### src/rtl/trellis_tx.sv
// Two-stage 4D-PAM5 trellis transmit pipeline: byte -> coded byte + parity (S1) -> four PAM-5 symbols (S2).
// Optional side-stream scrambler is enabled by defining TRELLIS_TX_SCRAMBLER_EN.
module trellis_tx (
    input  logic              clock,
    input  logic              reset,
    input  logic [7:0]        io_txData,
    input  logic              io_txValid,
    output logic              io_txReady,
    output logic signed [2:0] io_txSymbols_0,
    output logic signed [2:0] io_txSymbols_1,
    output logic signed [2:0] io_txSymbols_2,
    output logic signed [2:0] io_txSymbols_3,
    output logic              io_txSymValid,
    input  logic              io_symReady
);

    logic             s1_valid;
    logic             s1_parity;
    logic [7:0]       s1_data;
    logic             s2_valid;
    logic [3:0][2:0]  s2_sym;
    logic [2:0]       cs;
    logic [7:0]       coded;
    logic [3:0][2:0]  mapped;
    logic             s2_advance;
    logic             accept;

    assign s2_advance = !s2_valid || io_symReady;
    // Reset term keeps the handshake closed while reset is held.
    assign io_txReady = reset && (!s1_valid || s2_advance);
    assign accept     = io_txValid && io_txReady;

`ifdef TRELLIS_TX_SCRAMBLER_EN
    logic [10:0] lfsr;

    assign coded = io_txData ^ lfsr[7:0];

    always_ff @(posedge clock) begin
        if (!reset) begin
            lfsr <= 11'h7FF;
        end else if (accept) begin
            lfsr <= {lfsr[9:0], lfsr[10] ^ lfsr[8]};
        end
    end
`else
    assign coded = io_txData;
`endif

    function automatic logic [2:0] pam_level(input logic [1:0] bits);
        logic [2:0] level;
        case (bits)
            2'b00:   level = 3'b110;
            2'b01:   level = 3'b111;
            2'b10:   level = 3'b001;
            default: level = 3'b010;
        endcase
        return level;
    endfunction

    always_comb begin
        mapped = '0;
        for (int unsigned j = 0; j < 4; j++) begin
            mapped[j] = pam_level(s1_data[2*j +: 2]);
        end
        if (s1_parity) begin
            mapped[0] = -mapped[0];
        end
    end

    always_ff @(posedge clock) begin
        if (!reset) begin
            s1_valid  <= 1'b0;
            s1_parity <= 1'b0;
            s1_data   <= '0;
            s2_valid  <= 1'b0;
            s2_sym    <= '0;
            cs        <= '0;
        end else begin
            if (s2_advance) begin
                s2_valid <= s1_valid;
                s2_sym   <= mapped;
            end
            // S1 is free whenever io_txReady is high, so it reloads (or empties) then.
            if (io_txReady) begin
                s1_valid <= io_txValid;
            end
            if (accept) begin
                s1_data   <= coded;
                s1_parity <= cs[0];
                cs        <= {coded[7] ^ cs[1], coded[6] ^ cs[0], cs[2]};
            end
        end
    end

    assign io_txSymValid  = s2_valid;
    assign io_txSymbols_0 = s2_valid ? s2_sym[0] : '0;
    assign io_txSymbols_1 = s2_valid ? s2_sym[1] : '0;
    assign io_txSymbols_2 = s2_valid ? s2_sym[2] : '0;
    assign io_txSymbols_3 = s2_valid ? s2_sym[3] : '0;

endmodule

### config.mk
export PLATFORM = asap7
export DESIGN_NAME = trellis_tx
export DESIGN_NICKNAME = d
export VERILOG_FILES = /design/src/rtl/trellis_tx.sv
export SDC_FILE = /design/constraint.sdc
export NUM_CORES = 1
export LEC_CHECK = 0
export BUFFER_PORTS_ARGS = -buffer_cell BUFx2_ASAP7_75t_R
export CAP_MARGIN = 20
export CORE_MARGIN = 1
export CORE_UTILIZATION = 50
export CORNER = BC
export CTS_CLUSTER_SIZE = 14
export DETAILED_ROUTE_END_ITERATION = 10
export PLACE_DENSITY = 0.81
export SLEW_MARGIN = 0
export SYNTH_ARGS = -nofsm -noshare
export SYNTH_HDL_FRONTEND = slang
export SYNTH_SLANG_ARGS = --single-unit
### constraint.sdc
# times in ps, capacitances in fF
create_clock -name clock -period 210 [get_ports clock]
set_clock_uncertainty 20 [all_clocks]
set_input_delay 10.5 -clock clock [delete_from_list [all_inputs] [get_ports clock]]
set_output_delay 10.5 -clock clock [all_outputs]
set_load 10 [all_outputs]
### asap7_excerpts/config.mk
# From asap7/config.mk (excerpt)
# A value set with ?= is a default, which the design's own settings replace.
export DONT_USE_CELLS          = *x1p*_ASAP7* *xp*_ASAP7*
export DONT_USE_CELLS          += SDF* ICG*
export PLACE_DENSITY ?= 0.60
export MIN_ROUTING_LAYER       ?= M2
export MIN_CLK_ROUTING_LAYER   ?= M4
export MAX_ROUTING_LAYER       ?= M7
### asap7_excerpts/tech.lef
# From asap7/lef/asap7_tech_1x_201209.lef (excerpt)
LAYER M1
  TYPE ROUTING ;
  DIRECTION VERTICAL ;
  PITCH 0.036 ;
  WIDTH 0.018 ;
END M1
LAYER M2
  TYPE ROUTING ;
  DIRECTION HORIZONTAL ;
  WIDTH 0.018 ;
  PITCH 0.045 0.036 ;
END M2
LAYER M3
  TYPE ROUTING ;
  DIRECTION VERTICAL ;
  PITCH 0.036 ;
  WIDTH 0.018 ;
END M3
LAYER M4
  TYPE ROUTING ;
  DIRECTION HORIZONTAL ;
  PITCH 0.048 ;
  WIDTH 0.024 ;
END M4
LAYER M5
  TYPE ROUTING ;
  DIRECTION VERTICAL ;
  PITCH 0.048 ;
  WIDTH 0.024 ;
END M5
LAYER M6
  TYPE ROUTING ;
  DIRECTION HORIZONTAL ;
  PITCH 0.064 ;
  WIDTH 0.032 ;
END M6
LAYER M7
  TYPE ROUTING ;
  DIRECTION VERTICAL ;
  PITCH 0.064 ;
  WIDTH 0.032 ;
  TYPE ROUTING ;
  DIRECTION VERTICAL ;
END M7
# From asap7/lef/asap7sc7p5t_28_R_1x_220121a.lef (excerpt)
SITE asap7sc7p5t
  CLASS CORE ;
  SIZE 0.054 BY 0.270 ;
END asap7sc7p5t
### asap7_excerpts/setRC.tcl
# From asap7/setRC.tcl (excerpt)
# Resistance in kohm and capacitance in fF, per um of wire. Final timing uses extracted values instead.
set_layer_rc -layer M2 -resistance 4.62311E-02 -capacitance 1.84542E-01
set_layer_rc -layer M3 -resistance 3.63251E-02 -capacitance 1.53955E-01
set_layer_rc -layer M4 -resistance 2.03083E-02 -capacitance 1.89434E-01
set_layer_rc -layer M5 -resistance 1.93005E-02 -capacitance 1.71593E-01
set_layer_rc -layer M6 -resistance 1.18619E-02 -capacitance 1.76146E-01
set_layer_rc -layer M7 -resistance 1.25311E-02 -capacitance 1.47030E-01
set_wire_rc -signal -resistance 3.23151E-02 -capacitance 1.73323E-01
set_wire_rc -clock -resistance 5.13971E-02 -capacitance 1.44549E-01
### asap7_excerpts/cells.lib
/* An excerpt, not the whole library; the values are those that the flow read. It holds, for a
   selection of cell families, the type with the most instances after synthesis of the first run.
   Some cells of the worst setup path after layout of the first run are included. Some of that
   path's arcs have their delay table, with only the index points near the path's slews and loads.
   The other tables are samples, cut to their first index points. Units and nominal conditions, the
   same in each file, are given once. Everything else is left out. */
/* asap7/lib/NLDM/asap7sc7p5t_INVBUF_RVT_FF_nldm_220122.lib.gz */
library (asap7sc7p5t_INVBUF_RVT_FF_nldm_211120) {
  delay_model : table_lookup;
  capacitive_load_unit (1,ff);
  leakage_power_unit : "1pW";
  time_unit : "1ps";
  voltage_unit : "1V";
  nom_temperature : 0;
  nom_voltage : 0.77;
  operating_conditions (PVT_0P77V_0C) {
    process : 1;
    temperature : 0;
    voltage : 0.77;
  }
  lu_table_template (delay_template_7x7_x1) {
    variable_1 : input_net_transition;
    variable_2 : total_output_net_capacitance;
  }
  cell (BUFx2_ASAP7_75t_R) {
    area : 0.0729;
    pin (Y) {
      direction : output;
      function : "A";
      timing () {
        related_pin : "A";
        timing_sense : positive_unate;
        timing_type : combinational;
        cell_fall (delay_template_7x7_x1) {
          index_1 ("5, 10");
          index_2 ("5.76, 11.52, 23.04");
          values ( \
            "19.421, 26.363, 39.8217", \
            "21.0313, 27.9712, 41.4448" \
          );
        }
      }
    }
    pin (A) {
      direction : input;
      capacitance : 0.577042;
    }
  }
  cell (INVx1_ASAP7_75t_R) {
    area : 0.04374;
    leakage_power () {
      value : 32.6162;
    }
    pin (Y) {
      direction : output;
      function : "!A";
    }
    pin (A) {
      direction : input;
      capacitance : 0.683716;
    }
  }
}
/* asap7/lib/NLDM/asap7sc7p5t_OA_RVT_FF_nldm_211120.lib.gz */
library (asap7sc7p5t_OA_RVT_FF_nldm_211120) {
  power_lut_template (power_template_7x7_x1) {
    variable_1 : input_transition_time;
    variable_2 : total_output_net_capacitance;
  }
  cell (OA211x2_ASAP7_75t_R) {
    area : 0.11664;
    leakage_power () {
      value : 109.87;
    }
    pin (Y) {
      direction : output;
      function : "(A1 * B * C) + (A2 * B * C)";
      internal_power () {
        related_pin : "C";
        when : "(!A1 * A2 * B)";
        rise_power (power_template_7x7_x1) {
          index_1 ("5, 10");
          index_2 ("1.44, 2.88");
          values ( \
            "0.241871, 0.248194", \
            "0.239628, 0.245737" \
          );
        }
      }
    }
    pin (A1) {
      direction : input;
      capacitance : 0.541166;
    }
    pin (A2) {
      direction : input;
      capacitance : 0.570419;
    }
    pin (B) {
      direction : input;
      capacitance : 0.437017;
    }
    pin (C) {
      direction : input;
      capacitance : 0.447261;
    }
  }
}
/* asap7/lib/NLDM/asap7sc7p5t_SIMPLE_RVT_FF_nldm_211120.lib.gz */
library (asap7sc7p5t_SIMPLE_RVT_FF_nldm_250407) {
  lu_table_template (delay_template_7x7) {
    variable_1 : input_net_transition;
    variable_2 : total_output_net_capacitance;
  }
  cell (AND2x2_ASAP7_75t_R) {
    area : 0.08748;
    pin (Y) {
      direction : output;
      function : "(A * B)";
      timing () {
        related_pin : "B";
        timing_sense : positive_unate;
        timing_type : combinational;
        cell_fall (delay_template_7x7) {
          index_1 ("5, 10, 20");
          index_2 ("1.44, 2.88");
          values ( \
            "13.9294, 16.1726", \
            "15.5715, 17.8149", \
            "18.7696, 20.9977" \
          );
        }
      }
    }
    pin (A) {
      direction : input;
      capacitance : 0.565527;
    }
    pin (B) {
      direction : input;
      capacitance : 0.577011;
    }
  }
  cell (NOR2x1_ASAP7_75t_R) {
    area : 0.08748;
    cell_leakage_power : 45.8729;
    leakage_power () {
      value : 45.8729;
    }
    pin (Y) {
      direction : output;
      function : "(!A * !B)";
    }
    pin (A) {
      direction : input;
      capacitance : 1.08944;
    }
    pin (B) {
      direction : input;
      capacitance : 1.10419;
    }
  }
  cell (OR3x1_ASAP7_75t_R) {
    area : 0.08748;
    pin (Y) {
      direction : output;
      function : "(A) + (B) + (C)";
      timing () {
        related_pin : "A";
        timing_sense : positive_unate;
        timing_type : combinational;
        cell_fall (delay_template_7x7) {
          index_1 ("20, 40, 80");
          index_2 ("1.44, 2.88");
          values ( \
            "24.6317, 28.8915", \
            "29.1725, 33.542", \
            "35.8486, 40.2492" \
          );
        }
      }
    }
    pin (A) {
      direction : input;
      capacitance : 0.653695;
    }
    pin (B) {
      direction : input;
      capacitance : 0.613187;
    }
    pin (C) {
      direction : input;
      capacitance : 0.646268;
    }
  }
}
/* asap7/lib/NLDM/asap7sc7p5t_SEQ_RVT_FF_nldm_220123.lib */
library (asap7sc7p5t_SEQ_RVT_FF_nldm_220123) {
  lu_table_template (delay_template_7x7) {
    variable_1 : input_net_transition;
    variable_2 : total_output_net_capacitance;
  }
  power_lut_template (passive_power_template_7x1) {
    variable_1 : input_transition_time;
  }
  cell (DFFHQNx1_ASAP7_75t_R) {
    area : 0.2916;
    leakage_power () {
      value : 150.698;
    }
    pin (QN) {
      direction : output;
      function : "IQN";
      timing () {
        related_pin : "CLK";
        timing_sense : non_unate;
        timing_type : rising_edge;
        cell_fall (delay_template_7x7) {
          index_1 ("10, 20, 40");
          index_2 ("2.88, 5.76");
          values ( \
            "43.095, 51.954", \
            "45.8049, 54.6668", \
            "49.7248, 58.5865" \
          );
        }
      }
    }
    pin (CLK) {
      direction : input;
      capacitance : 0.52201;
      internal_power () {
        when : "(!D * !QN)";
        fall_power (passive_power_template_7x1) {
          index_1 ("5, 10, 20");
          values ( \
            "0.729938, 0.724046, 0.718802" \
          );
        }
      }
    }
    pin (D) {
      direction : input;
      capacitance : 0.62135;
    }
    ff (IQN,IQNN) {
      clocked_on : "CLK";
      next_state : "!D";
    }
  }
}
Cells and area after synthesis of the first run, for the excerpt's cell types
- cells by type (library cell ; number ; total area (sq um)):
    DFFHQNx1 ; 26 ; 7.582
    OA211x2 ; 22 ; 2.566
    INVx1 ; 19 ; 0.831
    NOR2x1 ; 12 ; 1.050
    OR3x1 ; 7 ; 0.612
    BUFx2 ; 5 ; 0.364
    AND2x2 ; 4 ; 0.350
    other types (14) ; 39 ; 4.651
    total ; 134 ; 18.006

Slew, load and delay along the final worst setup path of the first run
Extracted parasitics: loads include the wires, and delays are computed at the effective capacitance, not at the whole load.
- path type: reg2out
- launch clock arrival: 36.6 ps
- arc by arc (library cell ; arc ; transitions ; input wire delay (ps) ; input transition (ps) ; fanout ; output load (fF) ; cell delay (ps)):
    DFFHQNx1 ; CLK->QN ; rise->fall ; 0.0 ; 31.7 ; 4 ; 4.65 ; 53.4
    OR3x1 ; A->Y ; fall->fall ; 0.2 ; 34.8 ; 2 ; 1.61 ; 28.4
    AND2x2 ; B->Y ; fall->fall ; 0.0 ; 13.7 ; 1 ; 0.91 ; 15.9
    BUFx2 ; A->Y ; fall->fall ; 0.1 ; 7.5 ; 1 ; 10.21 ; 24.7
- arrival: 160.8 ps
- data required time: 179.5 ps
- slack: 18.7 ps

==> reports/qor.csv, run 1 <==
metric;value;unit
yosys_warnings;1;
global_route_wire_length_before_repair;536;um
fillerInstances;172;
start_util;53.5;%
synthTopCellsByArea;DFFHQNx1, OA211x2, NOR2x1;
num_rows;21;
yosysTopAreaCellShare;42.1;%
multiInputGateArea;8.56;um2
netlist_area_before_placement;18.0;um2
path_clk_slew;32;ps
detailroute.via_count;1329;
clkSinkCount;26;
detailed_route_wl;315;um
hold_buffers;32;
end_kind;primary output;
unrepaired_setup_endpoints_after_global_routing;false;
starting_drt_drc_count;40;
clk-insertion-delay-late;37;ps
post-route-min-period;191;ps
postCtsSetupBuffers;0;
port-buffer-count;25;
leakage;14.2;nW
cts_tree;built;
final_std_cell_area_no_fill;23.1;um2
timing.hold.worst_path_depth;5;
final_max_slew_viol_count;0;
postSynthCellCount;134;
timing.max_slew.rel_slack;80.6;%
ff_latch_count_synth;26;
clk_root_buffer_cell;BUFx2;
max-clock-path-buffers;2;
worst_ep_required_time;180;ps
m4_length;21;um
crit_path_class;flip-flop to primary output;
cts-buffers-inserted;3;
core_area;33.7;um2
cts_htree_levels;1;
setup_tns_final;0;ps
number_of_global_route_vias_before_repair;1243;
routedLengthm2;123;um
cp_max_fo;4;
report.power.total;388;uW
min-delay-path-class;primary input to flip-flop;
ir_worst_vdd;4.83;mV
synthesis.nets;146;
synth_seq_area_share;42.1;%
worstMarginPinSlew;62.2;ps
synthesis.area_per_instance;0.134;um2
die_width;8.00;um
detailed_place_hpwl;213;um
finalHoldViolations;0;
fmax;5.23;GHz
nets;203;
postPlaceCellArea;20.2;um2
drc;0;
wl_per_cell;1.36;um
routed_via_density;5.73;
total_overflow_reported_by_the_global_router;0;
rr_worst_depth;5;
cts_resized;0;
layout-drive-gt1-share;60.0;%
regArea;7.58;um2
cp_data_arrival_time;161;ps
dieArea;64.0;um2
fin_crit_share;91.1;%
diodes;0;
maxCapViolCount;0;
area.growth.synth_to_final;28.2;%
globalRouteTotalUtil;6.32;%
die-height;8.00;um
grt_start_max_net_pins;30;
outcome;complete, no violations;
netlist.top_cell.by_area;DFFHQNx1;
wl_m3;157;um
drt_pass1_iterations;3;
finalWeightedCongestion;0.458;
detail-route-antenna-nets;0;
top_level_ports;26;
power.density;16800;nW/um2
setup_viol;0;
critical_path_start_type;flip-flop;
synth_cell_type_count;21;
==> report_power, final <==
part / internal, mW / switching [mW]
Clock: 0.0311 / 0.0570
Sequential: 0.201 / 0.0119
Combinational: 0.0469 / 0.0408
==> cell usage after synthesis <==
library cell / number
OR2x2: 1
AO32x1: 1
OAI21x1: 1
NOR2x1: 12
NOR3x2: 1
XNOR2x2: 2
NAND2x1: 7
OR3x1: 7
DFFHQNx1: 26
AO21x2: 9
BUFx3: 1
BUFx6f: 4
BUFx2: 5
NOR2x2: 1
OA21x2: 2
AO21x1: 3
AND3x2: 1
INVx1: 19
AND2x2: 4
XOR2x2: 5
OA211x2: 22
==> placed cells by master, fill, tap and decap left out, types with 2 or more instances in the layout <==
| cell type | instances |
|---|---|
| BUFx2 | 63 |
| DFFHQNx1 | 26 |
| OA211x2 | 22 |
| INVx1 | 19 |
| NOR2x1 | 12 |
| AO21x2 | 9 |
| OR3x1 | 7 |
| NAND2x1 | 7 |
| XOR2x2 | 5 |
| AND2x2 | 4 |
| AO21x1 | 3 |
| OA21x2 | 2 |
| XNOR2x2 | 2 |
| BUFx3 | 2 |
==> sequential cells by signal, indices dropped and copies added, names as in the netlist <==
name	flops
io_txSymValid	1
s2_sym	12
s1_data	8
cs	3
s1_valid	1
s1_parity	1
==> kinds of logic (layout without fill, tap and decap cells) <==
kind of cell | count (synthesis) | after routing | synth area share (%)
and+or+nand+nor | 34 | 34 | 18.1
xor gates and xnor gates | 7 | 7 | 6.23
AOI/OAI and AO/OA | 38 | 38 | 23.2
buffers and inverters | 29 | 85 | 10.4
DFF | 26 | 26 | 42.1
==> layer usage <==
layer	GRT usage (%)	share of wire [%]	up-vias
M1	-	-	554
M2	13.7	39	699
M3	12.8	50	64
M4	1.89	6.7	12
M5	2.57	3.8	0
M6	0	0	0
M7	0	0	-
==> path summary, 6_finish.rpt <==
check / start / end / slack [ps]
setup / recovery: io_txSymValid$_SDFFE_PN0P_ / io_txReady / 19
hold / removal: io_txData[3] / s1_data[3]$_SDFFE_PN0P_ / 1
setup reg to reg: io_txSymValid$_SDFFE_PN0P_ / s1_data[7]$_SDFFE_PN0P_ / 25
hold reg to reg: cs[2]$_SDFFE_PN0P_ / cs[0]$_SDFFE_PN0P_ / 27
==> worst max-delay path, cell delays in order, from the launching register on <==
cell	delay, ps
DFFHQNx1	53
OR3x1	28
AND2x2	16
BUFx2	25
==> stage by stage <==
stage	setup WS [ps]	util (%)	hold WS, ps	cells
floorplan	52.9	-	-5.92	134
global placement	41.2	60.0	6.01	193
detailed placement	36.8	60.0	6.54	193
CTS	19.5	67.9	0.0503	229
global route	13.4	68.5	0.417	232
finish	18.7	68.5	1.33	232
==> area by class of cell <==
| class | count | area share (%) |
|---|---|---|
| clock buffer | 4 | 1.45 |
| inverter | 19 | 3.60 |
| multi-input combinational | 79 | 37.1 |
| sequential | 26 | 32.8 |
| tap | 42 | 5.31 |
| timing repair buffer | 62 | 19.7 |
No activity file was read; power rests on OpenSTA's default activity.
==> run 2: changes to the inputs <==
Settings changed: RECOVER_POWER from default to 100.
==> run 2 against run 1 <==
Compared with the run above: combinational power shrank 0.8%; first-iteration DRC count shrank 10%; routed wire length grew 0.32%; register-to-register slack lost 9 ps; final cell count is the same; critical endpoint is now s1_data[7]$_SDFFE_PN0P_.
==> reports/qor.csv, run 2 (synthesized netlist as in run 1, its figures left out) <==
metric;value;unit
clkSinkCount;26;
finalHoldViolations;0;
routedLengthm2;124;um
crit_path_start;io_txSymValid$_SDFFE_PN0P_;
layout-drive-gt1-share;58.9;%
reg.largest.list;s2_sym: 12 flops, s1_data: 8 flops, cs: 3 flops;
outcome;complete, no violations;
die-height;8.00;um
end_kind;flip-flop;
cts_tree;built;
grt_start_max_net_pins;30;
slowest_stage;DFFHQNx1;
most-common-layout-cells;BUFx2, DFFHQNx1, OA211x2;
max-clock-path-buffers;2;
fmax;5.14;GHz
min-delay-path-class;primary input to flip-flop;
globalRouteTotalUtil;6.32;%
maxCapViolCount;0;
drc;0;
ir_worst_vdd;4.85;mV
largest_register;s2_sym;
clk_root_buffer_cell;BUFx2;
cpPeakStageDelay;51;ps
largest_register_ffs;12;
wl_per_cell;1.36;um
fin_crit_share;92.7;%
routed_via_density;5.72;
unrepaired_setup_endpoints_after_global_routing;false;
r2r_slack;15;ps
area.growth.synth_to_final;27.0;%
detailed_place_hpwl;213;um
num_rows;21;
report.power.total;388;uW
worst_ep_required_time;229;ps
number_of_global_route_vias_before_repair;1243;
cp_data_arrival_time;213;ps
crit_path_class;flip-flop to flip-flop;
cts_htree_levels;1;
commonest_non_fill_non_tap_cell_in_the_layout;BUFx2;
top_level_ports;26;
starting_drt_drc_count;36;
crit-reg2reg-capture;s1_data[7]$_SDFFE_PN0P_;
core_area;33.7;um2
finalWeightedCongestion;0.458;
port-buffer-count;25;
proportion_of_power_drawn_by_the_clock_network;22.8;%
post-route-min-period;195;ps
wl_m3;159;um
seq_power_share;54.7;%
power_switching_share;28.1;%
clk-insertion-delay-late;37;ps
nets;203;
r2r-start;io_txSymValid$_SDFFE_PN0P_;
global_route_wire_length_before_repair;536;um
timing.critical_path.to;s1_data[7]$_SDFFE_PN0P_;
timing.max_slew.rel_slack;64.8;%
dieArea;64.0;um2
path_clk_slew;32;ps
leakage;14.1;nW
detailroute.via_count;1327;
diodes;0;
rr_worst_depth;5;
cp_cell_sequence;BUFx3, NOR3x1, OA211x2, AO21x2, BUFx2;
m4_length;20;um
cp_max_fo;13;
drt_pass1_iterations;4;
worstMarginPinSlew;113;ps
power.density;16900;nW/um2
power_frac_comb;22.4;%
total_switching_power;109;uW
detail-route-antenna-nets;0;
total_overflow_reported_by_the_global_router;0;
cts-buffers-inserted;3;
setup_viol;0;
die_width;8.00;um
critical_path_start_type;flip-flop;
final_max_slew_viol_count;0;
setup_tns_final;0;ps
cell_internal_pwr;279;uW
detailed_route_wl;316;um
start_util;53.5;%
-- run 2: cell count changes in the layout (fill, tap and decap cells not counted) --
cell,previous run,this run
NOR2x1,12,13
NOR3x1,0,1
NOR2x2,1,0
NOR3x2,1,0
BUFx3,2,1
BUFx2,63,64
-- run 2: cell type report --
| class | count | area (um2) |
|---|---|---|
| Clock buffer | 4 | 0.335 |
| Fill cell | 177 | 10.8 |
| Inverter | 19 | 0.831 |
| Multi-Input combinational cell | 79 | 8.37 |
| Sequential cell | 26 | 7.58 |
| Tap cell | 42 | 1.22 |
| Timing Repair Buffer | 62 | 4.53 |
-- run 2: worst min-delay path by stage --
stage | start | to | cells past startpoint
floorplan | io_txData[5] | s1_data[5]$_SDFFE_PN0P_ | 1
global placement | io_txData[5] | s1_data[5]$_SDFFE_PN0P_ | 2
detailed placement | io_txData[5] | s1_data[5]$_SDFFE_PN0P_ | 2
CTS | reset | io_txSymValid$_SDFFE_PN0P_ | 3
global route | io_txData[3] | s1_data[3]$_SDFFE_PN0P_ | 5
finish | io_txData[3] | s1_data[3]$_SDFFE_PN0P_ | 5
-- run 2: worst max-delay path, delay by kind of cell, from the launching register on --
family / cells / cell delay, ps
AND/OR/NAND/NOR: 1 / 31
flip-flops: 1 / 51
AO/OA/AOI/OAI: 2 / 53
buffers and inverters: 2 / 38
-- run 2: through the flow --
| step | util [%] | std cells | hold WS [ps] | area (um2) | setup WS [ps] |
|---|---|---|---|---|---|
| finish | 67.9 | 232 | 1.38 | 22.9 | 15.4 |
| CTS | 67.9 | 229 | 0.0503 | 22.9 | 19.5 |
| detailed placement | 60.0 | 193 | 6.54 | 20.2 | 36.8 |
| global route | 67.9 | 232 | 0.417 | 22.9 | 11.2 |
| global placement | 60.0 | 193 | 6.01 | 20.2 | 41.2 |
| floorplan | - | 134 | -5.92 | 18.0 | 52.9 |
-- run 2: timing repair --
item,CTS,global route
endpoints found under the hold margin,18,3
resized for setup,0,0
setup buffers,0,0
hold buffers,32,3
-- run 2: power groups by stage --
| stage | combinational, mW | sequential (mW) | clock [mW] |
|---|---|---|---|
| after CTS | 0.0864 | 0.213 | 0.0882 |
| after detailed placement | 0.0728 | 0.219 | 0 |
| after global routing | 0.0902 | 0.213 | 0.0934 |
| after global placement | 0.0719 | 0.219 | 0 |
| final | 0.0870 | 0.212 | 0.0885 |
| after floorplan | 0.0640 | 0.218 | 0 |
-- run 2: routing by layer --
metal / global-route usage, % / vias up / part of all wire (%)
M1: - / 555 / -
M2: 13.7 / 701 / 39
M3: 12.8 / 59 / 50
M4: 1.89 / 12 / 6.3
M5: 2.57 / 0 / 3.8
M6: 0 / 0 / 0
M7: 0 / - / 0
==> run 3: changes to the inputs <==
Clock period 210 ps to 240 ps, I/O delays scaled along.
==> run 3 against run 2 <==
Compared with the run above: the run now ends with negative hold slack unresolved; critical path type is now flip-flop to primary output; count of clock-buffer cells in the layout fell by 1; routed wire length down 8.9%; via count fell by 5.4%; final cell count down 3.4%; core utilization down 1.9 points; register-to-register slack improved by 29 ps; power down 17%; sequential power down 12%; cell area fell by 2.8%; worst hold slack worse by 1.9 ps; setup slack better by 18 ps; first-iteration DRC count shrank 25%.
==> reports/qor.csv, run 3 (synthesized netlist as in run 1, its figures left out) <==
metric;value;unit
outcome;complete, but fails checks;
failing_checks;negative hold slack;
cell_internal_pwr;231;uW
report.power.total;322;uW
routed_via_density;5.61;
clk_root_buffer_cell;BUFx2;
number_of_global_route_vias_before_repair;1243;
timing.max_slew.rel_slack;65.5;%
critical_path.most_common_cell;BUFx2;
cts_resized;0;
largest_register;s2_sym;
cpPeakStageDelay;60;ps
maxCapViolCount;0;
max-clock-path-buffers;2;
critical_path_start_type;flip-flop;
commonest_non_fill_non_tap_cell_in_the_layout;BUFx2;
detailed_route_wl;288;um
port-buffer-count;25;
nets;196;
total_switching_power;90.6;uW
start_util;53.5;%
cts_htree_levels;1;
cp_data_arrival_time;175;ps
power_switching_share;28.1;%
num_rows;21;
drc;0;
unrepaired_setup_endpoints_after_global_routing;false;
crit_path_start;io_txSymValid$_SDFFE_PN0P_;
r2r_slack;44;ps
post-place-cells;192;
end_kind;primary output;
cp_max_fo;12;
final_std_cell_area_no_fill;22.2;um2
globalRouteTotalUtil;5.88;%
slowest_stage;DFFHQNx1;
detail-route-antenna-nets;0;
clk-insertion-delay-late;36;ps
cts-buffers-inserted;3;
dieArea;64.0;um2
stdcell_count;224;
cts_tree;built;
clkSinkCount;26;
fillerInstances;194;
m4_length;22;um
detailroute.via_count;1256;
starting_drt_drc_count;27;
fmax;4.84;GHz
die_width;8.00;um
setup_viol;0;
setup_tns_final;0;ps
worstMarginPinSlew;110;ps
finalHoldViolations;1;
r2r-start;io_txSymValid$_SDFFE_PN0P_;
detailed_place_hpwl;204;um
timing.critical_path.to;io_txSymbols_0[1];
wl_m3;136;um
most-common-layout-cells;BUFx2, DFFHQNx1, OA211x2;
largest_register_ffs;12;
worst_ep_required_time;208;ps
final_max_slew_viol_count;0;
wl_per_cell;1.29;um
global_route_wire_length_before_repair;513;um
postPlaceCellArea;20.1;um2
min-delay-path-class;primary input to flip-flop;
hold_path.startpoint;io_symReady;
seq_power_share;57.8;%
core_area;33.7;um2
cp_cell_sequence;BUFx2, NOR2x1, BUFx2;
finalWeightedCongestion;0.466;
layout-drive-gt1-share;57.1;%
drt_pass1_iterations;2;
power.density;14500;nW/um2
reg.largest.list;s2_sym: 12 flops, s1_data: 8 flops, cs: 3 flops;
ir_worst_vdd;3.59;mV
total_overflow_reported_by_the_global_router;0;
routedLengthm2;117;um
hold-worst-slack;-0.483;ps
area.growth.synth_to_final;23.5;%
crit_path_class;flip-flop to primary output;
die-height;8.00;um
path_clk_slew;30;ps
diodes;0;
crit-reg2reg-capture;s2_sym[7]$_SDFFE_PN0P_;
power_frac_comb;22.5;%
top_level_ports;26;
post-route-min-period;207;ps
leakage;13.7;nW
proportion_of_power_drawn_by_the_clock_network;19.7;%
fin_crit_share;86.1;%
grt_start_max_net_pins;30;
rr_worst_depth;3;
-- run 3: cell type report --
| type | count | area, um2 | share of cell area [%] |
|---|---|---|---|
| Inverter | 19 | 0.831 | 3.74 |
| Clock buffer | 3 | 0.219 | 0.984 |
| Tap cell | 42 | 1.22 | 5.51 |
| Timing Repair Buffer | 55 | 4.01 | 18.0 |
| Multi-Input combinational cell | 79 | 8.37 | 37.6 |
| Sequential cell | 26 | 7.58 | 34.1 |
-- run 3: worst max-delay path, delay by kind of cell, from the launching register on --
kind	cells	cell delay [ps]
flip-flops	1	60
buffers and inverters	2	64
AND/OR/NAND/NOR	1	11
-- run 3: worst min-delay path by stage --
stage / to / depth (start not counted) / slack (ps)
2_1_floorplan: s1_data[5]$_SDFFE_PN0P_ / 1 / -4
3_3_place_gp: s1_data[5]$_SDFFE_PN0P_ / 2 / 8
3_5_place_dp: s1_data[5]$_SDFFE_PN0P_ / 2 / 8
4_1_cts: s1_data[5]$_SDFFE_PN0P_ / 5 / 2
5_1_grt: s2_sym[2]$_SDFFE_PN0P_ / 5 / -0.4
6_report: s2_sym[2]$_SDFFE_PN0P_ / 5 / -0.5
-- run 3: per-layer routing --
layer	up-vias	global-route usage (%)	share of wire, %
M7	-	0	0
M6	0	0	0
M5	0	2.57	4.2
M4	14	1.95	7.6
M3	53	11.8	47
M2	649	12.4	41
M1	540	-	-
-- run 3: power groups by stage --
stage / combinational [mW] / clock, mW / sequential [mW]
2_1_floorplan: 0.0560 / 0 / 0.191
3_3_place_gp: 0.0618 / 0 / 0.192
3_5_place_dp: 0.0623 / 0 / 0.193
4_1_cts: 0.0729 / 0.0640 / 0.187
5_1_grt: 0.0753 / 0.0675 / 0.187
6_report: 0.0725 / 0.0635 / 0.186
-- run 3: through the flow --
stage                     utilization [%]  worst slack, ps
after floorplan                         -             82.9
after global placement               59.7             55.0
after detailed placement             59.7             52.6
after CTS                            66.6             31.5
after global routing                 66.0             26.4
final                                66.0             33.5
-- run 3: repair_timing --
item	CTS	global route
endpoints found under the hold margin	15	0
setup buffers	0	0
hold buffers	29	0
